--- config.mk ---
export PLATFORM = ihp-sg13g2
export DESIGN_NAME = dig_period_counter
export DESIGN_NICKNAME = d
export VERILOG_FILES = /design/src/rtl/dig_period_counter.sv
export SDC_FILE = /design/constraint.sdc
export NUM_CORES = 1
export LEC_CHECK = 0
export ABC_CLOCK_PERIOD_IN_PS = 1800
export BUFFER_PORTS_ARGS = -buffer_cell sg13g2_buf_2
export CAP_MARGIN = 20
export CORE_MARGIN = 24
export CORE_UTILIZATION = 63
export DETAILED_ROUTE_END_ITERATION = 6
export PLACE_DENSITY_LB_ADDON = 0.3
export SYNTH_ARGS = -nofsm -noshare
export SYNTH_HDL_FRONTEND = slang
export SYNTH_SLANG_ARGS = --single-unit
--- constraint.sdc ---
create_clock -name i_clk -period 1.8 [get_ports i_clk]
set_clock_uncertainty 0.15 [all_clocks]
set_input_delay 0.09 -clock i_clk [delete_from_list [all_inputs] [get_ports i_clk]]
set_output_delay 0.09 -clock i_clk [all_outputs]
set_load 0.1 [all_outputs]
--- src/rtl/dig_period_counter.sv ---
// -----------------------------------------------------------------------------
// dig_period_counter
//
// Period counter for a comparator-based relaxation oscillator readout.
// The block discharges the analog integrator (o_reset high) for RST_CYCLES
// clocks, releases it, and counts clk cycles until the comparator output
// rises. 2^AVG_LOG2 consecutive periods are summed and the truncated mean is
// delivered on a valid/ready result port. A period that reaches the counter
// ceiling without a comparator edge is a timeout: it counts as the ceiling
// value and flags the result as saturated.
//
// Parameters
//   CNT_W      period counter / result width; counter saturates at 2^CNT_W-1
//   RST_CYCLES cycles o_reset is held high per discharge (>= 1)
//   AVG_LOG2   log2 of periods accumulated per result (0 = every period)
//
// Ports
//   i_clk    in   1      system clock
//   i_rst    in   1      synchronous reset, active-high, overrides everything
//   i_en     in   1      measurement enable (0 parks the block in IDLE)
//   i_cmp    in   1      comparator output, 1 = threshold crossed
//   o_reset  out  1      analog discharge switch, 1 = discharging
//   o_data   out  CNT_W  averaged period in clk cycles
//   o_sat    out  1      result contains at least one timed-out period
//   o_valid  out  1      o_data / o_sat valid
//   i_ready  in   1      consumer accepts when o_valid && i_ready
//   o_ovr    out  1      sticky: a result was dropped while o_valid && !i_ready
//
// Configuration macro
//   DIG_CMP_SYNC_EN  when defined, i_cmp passes through a 2-flop synchroniser
//                    before edge detection. Measured periods then read 2
//                    cycles longer and the response moves 2 cycles later.
//                    When undefined, i_cmp must already be synchronous to clk.
// -----------------------------------------------------------------------------
module dig_period_counter #(
  parameter int CNT_W      = 8,
  parameter int RST_CYCLES = 101,
  parameter int AVG_LOG2   = 0
) (
  input  logic             i_clk,
  input  logic             i_rst,
  input  logic             i_en,
  input  logic             i_cmp,
  output logic             o_reset,
  output logic [CNT_W-1:0] o_data,
  output logic             o_sat,
  output logic             o_valid,
  input  logic             i_ready,
  output logic             o_ovr
);

  // ---------------------------------------------------------------------------
  // Derived sizes
  // ---------------------------------------------------------------------------
  // Accumulator holds 2^AVG_LOG2 periods of at most 2^CNT_W-1, so it never wraps.
  localparam int ACC_W = CNT_W + AVG_LOG2;
  // Keep the period-index and discharge counters at least one bit wide so the
  // degenerate configurations (AVG_LOG2=0, RST_CYCLES=1) stay legal.
  localparam int N_W   = (AVG_LOG2 > 0) ? AVG_LOG2 : 1;
  localparam int RC_W  = (RST_CYCLES > 1) ? $clog2(RST_CYCLES) : 1;

  localparam logic [CNT_W-1:0] CNT_MAX  = {CNT_W{1'b1}};
  localparam logic [N_W-1:0]   N_LAST   = N_W'((1 << AVG_LOG2) - 1);
  localparam logic [RC_W-1:0]  RST_LAST = RC_W'(RST_CYCLES - 1);

  typedef enum logic [1:0] {
    S_IDLE   = 2'd0,
    S_DISCH  = 2'd1,
    S_CHARGE = 2'd2
  } state_t;

  // ---------------------------------------------------------------------------
  // Registers
  // ---------------------------------------------------------------------------
  state_t             r_state;
  logic [RC_W-1:0]    r_rcnt;    // discharge cycle counter
  logic [CNT_W-1:0]   r_cnt;     // charge cycle counter (saturating)
  logic [ACC_W-1:0]   r_acc;     // sum of completed periods in this result
  logic [N_W-1:0]     r_n;       // index of the period being measured
  logic               r_psat;    // OR of timeout flags of completed periods
  logic               r_cmp_q;   // previous comparator sample for edge detect
  logic               r_reset;
  logic [CNT_W-1:0]   r_data;
  logic               r_sat;
  logic               r_valid;
  logic               r_ovr;

  // ---------------------------------------------------------------------------
  // Next-state / datapath wires
  // ---------------------------------------------------------------------------
  state_t             w_state_nxt;
  logic [RC_W-1:0]    w_rcnt_nxt;
  logic [CNT_W-1:0]   w_cnt_nxt;
  logic [ACC_W-1:0]   w_acc_nxt;
  logic [N_W-1:0]     w_n_nxt;
  logic               w_psat_nxt;
  logic [CNT_W-1:0]   w_data_nxt;
  logic               w_sat_nxt;
  logic               w_valid_nxt;
  logic               w_ovr_nxt;
  logic               w_reset_nxt;

  logic               w_cmp_s;    // comparator as seen by the edge detector
  logic               w_cmp_rise;
  logic               w_at_max;
  logic               w_timeout;
  logic               w_event;
  logic               w_last;
  logic               w_result;
  logic [ACC_W-1:0]   w_psum;
  logic [CNT_W-1:0]   w_res_data;
  logic               w_res_sat;

  // ---------------------------------------------------------------------------
  // Comparator conditioning
  // ---------------------------------------------------------------------------
`ifdef DIG_CMP_SYNC_EN
  logic r_sync1;
  logic r_sync2;

  always_ff @(posedge i_clk) begin
    if (i_rst) begin
      r_sync1 <= 1'b0;
      r_sync2 <= 1'b0;
    end else begin
      r_sync1 <= i_cmp;
      r_sync2 <= r_sync1;
    end
  end

  assign w_cmp_s = r_sync2;
`else
  assign w_cmp_s = i_cmp;
`endif

  // ---------------------------------------------------------------------------
  // Measurement datapath
  // ---------------------------------------------------------------------------
  assign w_cmp_rise = w_cmp_s & ~r_cmp_q;
  assign w_at_max   = (r_cnt == CNT_MAX);
  // A rise on the ceiling cycle is a genuine edge, not a timeout.
  assign w_timeout  = w_at_max & ~w_cmp_rise;
  assign w_event    = (r_state == S_CHARGE) & (w_cmp_rise | w_at_max);
  assign w_last     = (r_n == N_LAST);
  assign w_psum     = r_acc + ACC_W'(r_cnt);
  assign w_res_data = CNT_W'(w_psum >> AVG_LOG2);
  assign w_res_sat  = r_psat | w_timeout;
  // Disabling the block discards an event seen in the same cycle.
  assign w_result   = i_en & w_event & w_last;

  // ---------------------------------------------------------------------------
  // FSM next state and measurement counters
  // ---------------------------------------------------------------------------
  // NOTE: every signal gets its default before the case statement; a path
  // that skips an assignment would otherwise infer a latch.
  always_comb begin
    w_state_nxt = r_state;
    w_rcnt_nxt  = r_rcnt;
    w_cnt_nxt   = r_cnt;
    w_acc_nxt   = r_acc;
    w_n_nxt     = r_n;
    w_psat_nxt  = r_psat;

    if (!i_en) begin
      // Abandon any partial accumulation and park with the switch closed.
      w_state_nxt = S_IDLE;
      w_rcnt_nxt  = '0;
      w_cnt_nxt   = '0;
      w_acc_nxt   = '0;
      w_n_nxt     = '0;
      w_psat_nxt  = 1'b0;
    end else begin
      unique case (r_state)
        S_IDLE: begin
          w_state_nxt = S_DISCH;
          w_rcnt_nxt  = '0;
        end

        S_DISCH: begin
          // Comparator is ignored while the integrator is shorted.
          if (r_rcnt == RST_LAST) begin
            w_state_nxt = S_CHARGE;
            w_cnt_nxt   = '0;
          end else begin
            w_rcnt_nxt  = r_rcnt + RC_W'(1);
          end
        end

        S_CHARGE: begin
          if (w_event) begin
            if (w_last) begin
              w_acc_nxt  = '0;
              w_n_nxt    = '0;
              w_psat_nxt = 1'b0;
            end else begin
              w_acc_nxt  = w_psum;
              w_n_nxt    = r_n + N_W'(1);
              w_psat_nxt = w_res_sat;
            end
            w_state_nxt = S_DISCH;
            w_rcnt_nxt  = '0;
          end else begin
            // No event implies the counter is still below its ceiling.
            w_cnt_nxt = r_cnt + CNT_W'(1);
          end
        end

        default: begin
          w_state_nxt = S_IDLE;
        end
      endcase
    end

    // The switch is open only while charging; decoding the next state keeps
    // o_reset registered and aligned with the state register.
    w_reset_nxt = (w_state_nxt != S_CHARGE);
  end

  // ---------------------------------------------------------------------------
  // Result port handshake
  // ---------------------------------------------------------------------------
  always_comb begin
    w_data_nxt  = r_data;
    w_sat_nxt   = r_sat;
    w_valid_nxt = r_valid;
    w_ovr_nxt   = r_ovr;

    if (w_result) begin
      if (r_valid && !i_ready) begin
        // Consumer is stalled: keep the pending result, drop the new one.
        w_ovr_nxt = 1'b1;
      end else begin
        // Either nothing pending or the pending result transfers this cycle.
        w_data_nxt  = w_res_data;
        w_sat_nxt   = w_res_sat;
        w_valid_nxt = 1'b1;
      end
    end else if (r_valid && i_ready) begin
      w_valid_nxt = 1'b0;
    end
  end

  // ---------------------------------------------------------------------------
  // State registers
  // ---------------------------------------------------------------------------
  // NOTE: non-blocking assignments so every flop samples pre-edge values,
  // independent of statement order.
  always_ff @(posedge i_clk) begin
    if (i_rst) begin
      r_state <= S_DISCH;
      r_rcnt  <= '0;
      r_cnt   <= '0;
      r_acc   <= '0;
      r_n     <= '0;
      r_psat  <= 1'b0;
      r_cmp_q <= 1'b0;
      r_reset <= 1'b1;
      r_data  <= '0;
      r_sat   <= 1'b0;
      r_valid <= 1'b0;
      r_ovr   <= 1'b0;
    end else begin
      r_state <= w_state_nxt;
      r_rcnt  <= w_rcnt_nxt;
      r_cnt   <= w_cnt_nxt;
      r_acc   <= w_acc_nxt;
      r_n     <= w_n_nxt;
      r_psat  <= w_psat_nxt;
      r_cmp_q <= w_cmp_s;
      r_reset <= w_reset_nxt;
      r_data  <= w_data_nxt;
      r_sat   <= w_sat_nxt;
      r_valid <= w_valid_nxt;
      r_ovr   <= w_ovr_nxt;
    end
  end

  assign o_reset = r_reset;
  assign o_data  = r_data;
  assign o_sat   = r_sat;
  assign o_valid = r_valid;
  assign o_ovr   = r_ovr;

endmodule
# After elaboration in Yosys (flattened, before gate mapping)
# Index checks and enable logic that the tools add are counted.
# Widths: inputs -> output; s select.
[op_classes]
bitwise_logic = 12
eq_ne = 10
mux = 16
n_addsub = 4
n_reduce_logical = 14
[op_table]
columns = ["op", "n"]
rows = [
  ["$mux 8", 3],
  ["$pmux 7 s3", 1],
  ["$pmux 8 s2", 1],
  ["$mux 7", 2],
  ["$ne 2x2->1 const B", 6],
  ["$add 8x1->8 const B", 1],
  ["$add 8x8->8", 1],
  ["$eq 8x8->1 const B", 1],
  ["$reduce_and 2->1", 4],
  ["$add 7x1->7 const B", 1],
  ["$eq 7x7->1 const B", 1],
  ["$mux 2", 3],
  ["$pmux 2 s3", 1],
  ["$reduce_and 3->1", 2],
  ["$and 1x1->1", 5],
  ["$mux 1", 5],
  ["$not 1->1", 5],
  ["$reduce_bool 2->1", 2],
  ["$reduce_bool 3->1", 1],
  ["$eq 2x1->1 const B", 1],
  ["$eq 2x2->1 const B", 1],
  ["$logic_and 1x1->1", 2],
  ["$logic_not 2->1", 1],
  ["$or 1x1->1", 2],
  ["3 further kinds", 3],
]
[totals]
register_bits = 40
word_cells = 68
inputBits = 5
out_inout_bits = 12

# Longest topological paths before layout
[depth]
word_depth = 8
mapped_depth = 6
ltp_nobuf = 4

# Worst setup path before layout
# Ideal clock, no wire load.
[synth_timing]
path_type = "reg2reg"
start = "reg r_valid, in the netlist o_valid"
end = "reg r_data[0], in the netlist o_data[0]"
setup_slack_ns = 0.487
path_stages_with_launch = 5
t_arrival_ns = 1.042
setup_ns = 0.122
path_buffers = 0
period_less_slack_ns = 1.313
t_required_ns = 1.528
path_cell_list = "dfrbpq_1 -> nand2b_1 -> nand3_1 -> nor2_2 -> mux2_1"
[synth_between]
elab_chain_len = 3
[synth_rtl]
columns = ["item", "line_no", "rtl"]
rows = [
  ["from (decl)", "85", "logic r_valid;"],
  ["from (signal assigned)", "273", "r_valid <= w_valid_nxt;"],
  ["$logic_and 1x1->1", "229", "if (r_valid && !i_ready) begin"],
  ["$not 1->1 (no source line)", "--", ""],
  ["$reduce_and 2->1 (no source line)", "--", ""],
  ["to (signal assigned)", "271", "r_data <= w_data_nxt;"],
  ["to (decl)", "83", "logic [CNT_W-1:0] r_data;"],
]
# No other way between the ends.
# A chain may end at the register's enable or synchronous reset.

# Final worst setup path
[layout_timing]
start = "reg r_cnt[1]"
end = "reg r_valid, in the netlist o_valid"
[layout_between]
elab_chain_len = 7
elab_cells_between_ends = 9
classes_between = "eq/ne (2); mux (1); bitwise (4); reduce/logical (2)"
[layout_rtl]
columns = ["item", "line_no", "rtl"]
rows = [
  ["from (decl)", "77", "logic [CNT_W-1:0] r_cnt;"],
  ["from (signal assigned)", "265", "r_cnt <= w_cnt_nxt;"],
  ["$eq 8x8->1 *", "140", "assign w_at_max = (r_cnt == CNT_MAX);"],
  ["$or 1x1->1 *", "143", "assign w_event = (r_state == S_CHARGE) & (w_cmp_rise | w_at_max);"],
  ["$and 1x1->1 *", "143", ""],
  ["$and 1x1->1 * (2 in a row)", "149", "assign w_result = i_en & w_event & w_last;"],
  ["$ne 2x2->1 (no source line) or $reduce_bool 2->1 (tied branches)", "--", ""],
  ["$reduce_and 2->1 (no source line)", "--", ""],
]
# Mark *: on every way between the ends. The rest lies on a longest branch, timed or not.

==> impl_metrics.json <==
{
  "drive_above_1_share": 0.130,
  "drv_cap": 0,
  "die_w_um": 116,
  "powerDensity_mw_per_mm2": 349,
  "drv_fanout": 0,
  "finalSetupViolCount": 0,
  "cp.arrival_ns": 1.48,
  "final.setup.tns_ns": 0,
  "design_power_total_mw": 1.18,
  "synthDistinctLibCells": 33,
  "gp_routability_congestion": 0.498,
  "crit_chain": "and4_1 -> a21oi_2 -> nand3b_1 -> a21oi_1 -> dlygate4sd3_1",
  "cts-resized-gates": 0,
  "port_buffers": 16,
  "start_util": 0.669,
  "clkPwrFrac": 0.206,
  "cp_num_buf_inv": 1,
  "cts_max_level": 3,
  "syn2layout_area_growth_pct": 15.9,
  "period_share": 0.842,
  "antenna_found_initial": 0,
  "ant_nets": 0,
  "tap_cells": 0,
  "first_iter_violations": 137,
  "ys_top_cells_by_count": "dfrbpq_1, nor2b_1, nor2_1, nand2_1, o21ai_1",
  "yosysTopAreaCell": "dfrbpq_1",
  "nFillCells": 176,
  "cp_top_family": "simple AND/OR/NAND/NOR gates",
  "syn_area_sq_mm": 0.00293,
  "cts_tree": "built",
  "grt_pass1_vias": 1399,
  "core_area_sq_mm": 0.00438,
  "syn_avg_cell_area_sq_um": 17.0,
  "routed-via-count": 1353,
  "fin_crit_ns": 1.52,
  "clk_pin_slew_ns": 0.05,
  "combPwrFrac": 0.034,
  "peakVddDrop_mv": 2.17,
  "status": "completed",
  "ios": 17,
  "regToRegSetupSlack_ns": 0.28,
  "path_class": "reg -> reg",
  "whs_ns": 0.0190,
  "p_switching_uw": 171,
  "routed_wl_um": 4750,
  "grt_util_all_layers": 0.0526,
  "final_cells": 231,
  "hold_violations": 0,
  "worstPathRequired_ns": 1.77,
  "dieHeight_um": 116,
  "grt_pass1_wl_um": 8010,
  "crit_slowest_cell": "dlygate4sd3_1",
  "p_int_mw": 1.01,
  "cts_buffers": 9,
  "ys_seq_area_frac": 0.502,
  "firstDrtPassIters": 4,
  "worstSetupStartpointType": "flop",
  "dp.cells": 216,
  "cts.sinks": 30,
  "max_stage_delay_ns": 0.37,
  "regArea_sq_mm": 0.00147,
  "ys.warnings.count": 1,
  "grt_max_degree": 9,
  "dpl.hpwl_um": 3640,
  "fmax_ghz": 0.660,
  "rows": 17,
  "diodes": 0,
  "power_frac_seq": 0.760,
  "worst_pin_slew_ns": 0.304,
  "wire_per_inst_um": 20.5,
  "syn_inst": 172,
  "crit_fanout": 8,
  "multiInputGateArea_sq_mm": 0.00133,
  "maxSlewHeadroom": 0.879,
  "postCtsSetupRepairBufs": 0,
  "drc": 0,
  "yosys-top-cells-area": "dfrbpq_1, nor2b_1, mux2_1",
  "crit_path_end_kind": "flop",
  "yosysMostFrequentCell": "dfrbpq_1",
  "p_leak_nw": 78.2,
  "clock_latency_ns": 0.23,
  "report.final.slew_viol_count": 0,
  "final_nets": 236,
  "hp-class": "in -> reg",
  "via_per_inst": 5.86,
  "rsz0062_at_grt": "no",
  "synth-seq-cells": 30,
  "synth_top_area_frac": 0.502,
  "root_buffer": "buf_2",
  "clock_path_buffers": 2,
  "synth-main-ff-cell": "dfrbpq_1",
  "grt_overflow": 0,
  "p_sw_frac": 0.145,
  "dieArea_sq_mm": 0.0135
}
-- worst paths after layout --
kind              startpoint       to  cells past startpoint
setup reg to reg    r_cnt[1]  o_valid                      5
hold / removal       i_ready    o_ovr                      4
hold reg to reg        o_sat    o_sat                      2
setup / recovery    r_cnt[1]  o_valid                      5
-- cell type report --
cell class	count	area share
Clock buffer	9	0.0240
Clock inverter	2	0.00321
Tie cell	30	0.0641
Sequential cell	30	0.433
Timing Repair Buffer	25	0.0726
Multi-Input combinational cell	127	0.390
Inverter	8	0.0128
-- registers in the layout (all words and copies together) (netlist names) --
name / cells
r_state: 2
r_cnt: 8
o_ovr: 1
o_valid: 1
o_data: 8
o_sat: 1
r_cmp_q: 1
o_reset: 1
r_rcnt: 7
-- kinds of logic (layout without fill, tap and decap cells) --
group,count (synthesis),after routing,share of synthesized area
AO/OA/AOI/OAI,25,25,0.0928
XOR/XNOR,5,5,0.0248
buffers and inverters,14,44,0.0433
flip-flops,30,30,0.502
multiplexers,8,8,0.0495
other,1,30,0.00248
AND/OR/NAND/NOR,89,89,0.285
-- power by group through the flow --
stage	combinational, mW	sequential, mW	clock (mW)
4_1_cts	0.0381	0.900	0.249
2_1_floorplan	0.0246	0.912	0
3_5_place_dp	0.0339	0.913	0
6_report	0.0397	0.901	0.244
5_1_grt	0.0447	0.899	0.279
3_3_place_gp	0.0335	0.913	0
-- routing by layer --
layer   global-route usage  up-vias  wire length, um
Metal3              0.0736       55             1910
Metal1                   -      702                -
Metal5                   0        -                0
Metal2               0.141      596             2600
Metal4             0.00444        0              232
-- stage by stage --
stage	instance area, sq um	worst slack (ns)	utilization
6_report	3400	0.285	0.775
5_1_grt	3400	0.208	0.775
4_1_cts	3400	0.304	0.775
3_5_place_dp	3240	0.443	0.739
3_3_place_gp	3240	0.499	0.739
2_1_floorplan	3140	0.487	-
-- worst register-to-register path: cells and delay by family (launching register included) --
kind            cells  stage delay, ns
simple gates        2            0.42
buf+inv             1            0.37
flops               1            0.26
compound gates      2            0.20
-- cell usage in the layout (no fill, tap or decap), types with 4 or more instances in the layout --
cell,n
dfrbpq_1,30
nand3b_1,5
nand2b_1,7
dlygate4sd3_1,4
nor3_1,7
nand2_1,13
a221oi_1,5
a21oi_1,4
buf_2,25
nand3_1,4
tiehi,30
buf_1,5
nor2_1,15
o21ai_1,9
nor2b_1,20
inv_1,10
mux2_1,8
a22oi_1,5
-- repair_timing --
| action | in CTS | in global routing |
|---|---|---|
| setup endpoints to repair | 0 | 0 |
| hold endpoints to repair | 4 | 0 |
| hold buffers | 4 | 0 |
Note: power is estimated with default switching activity, not from simulation.
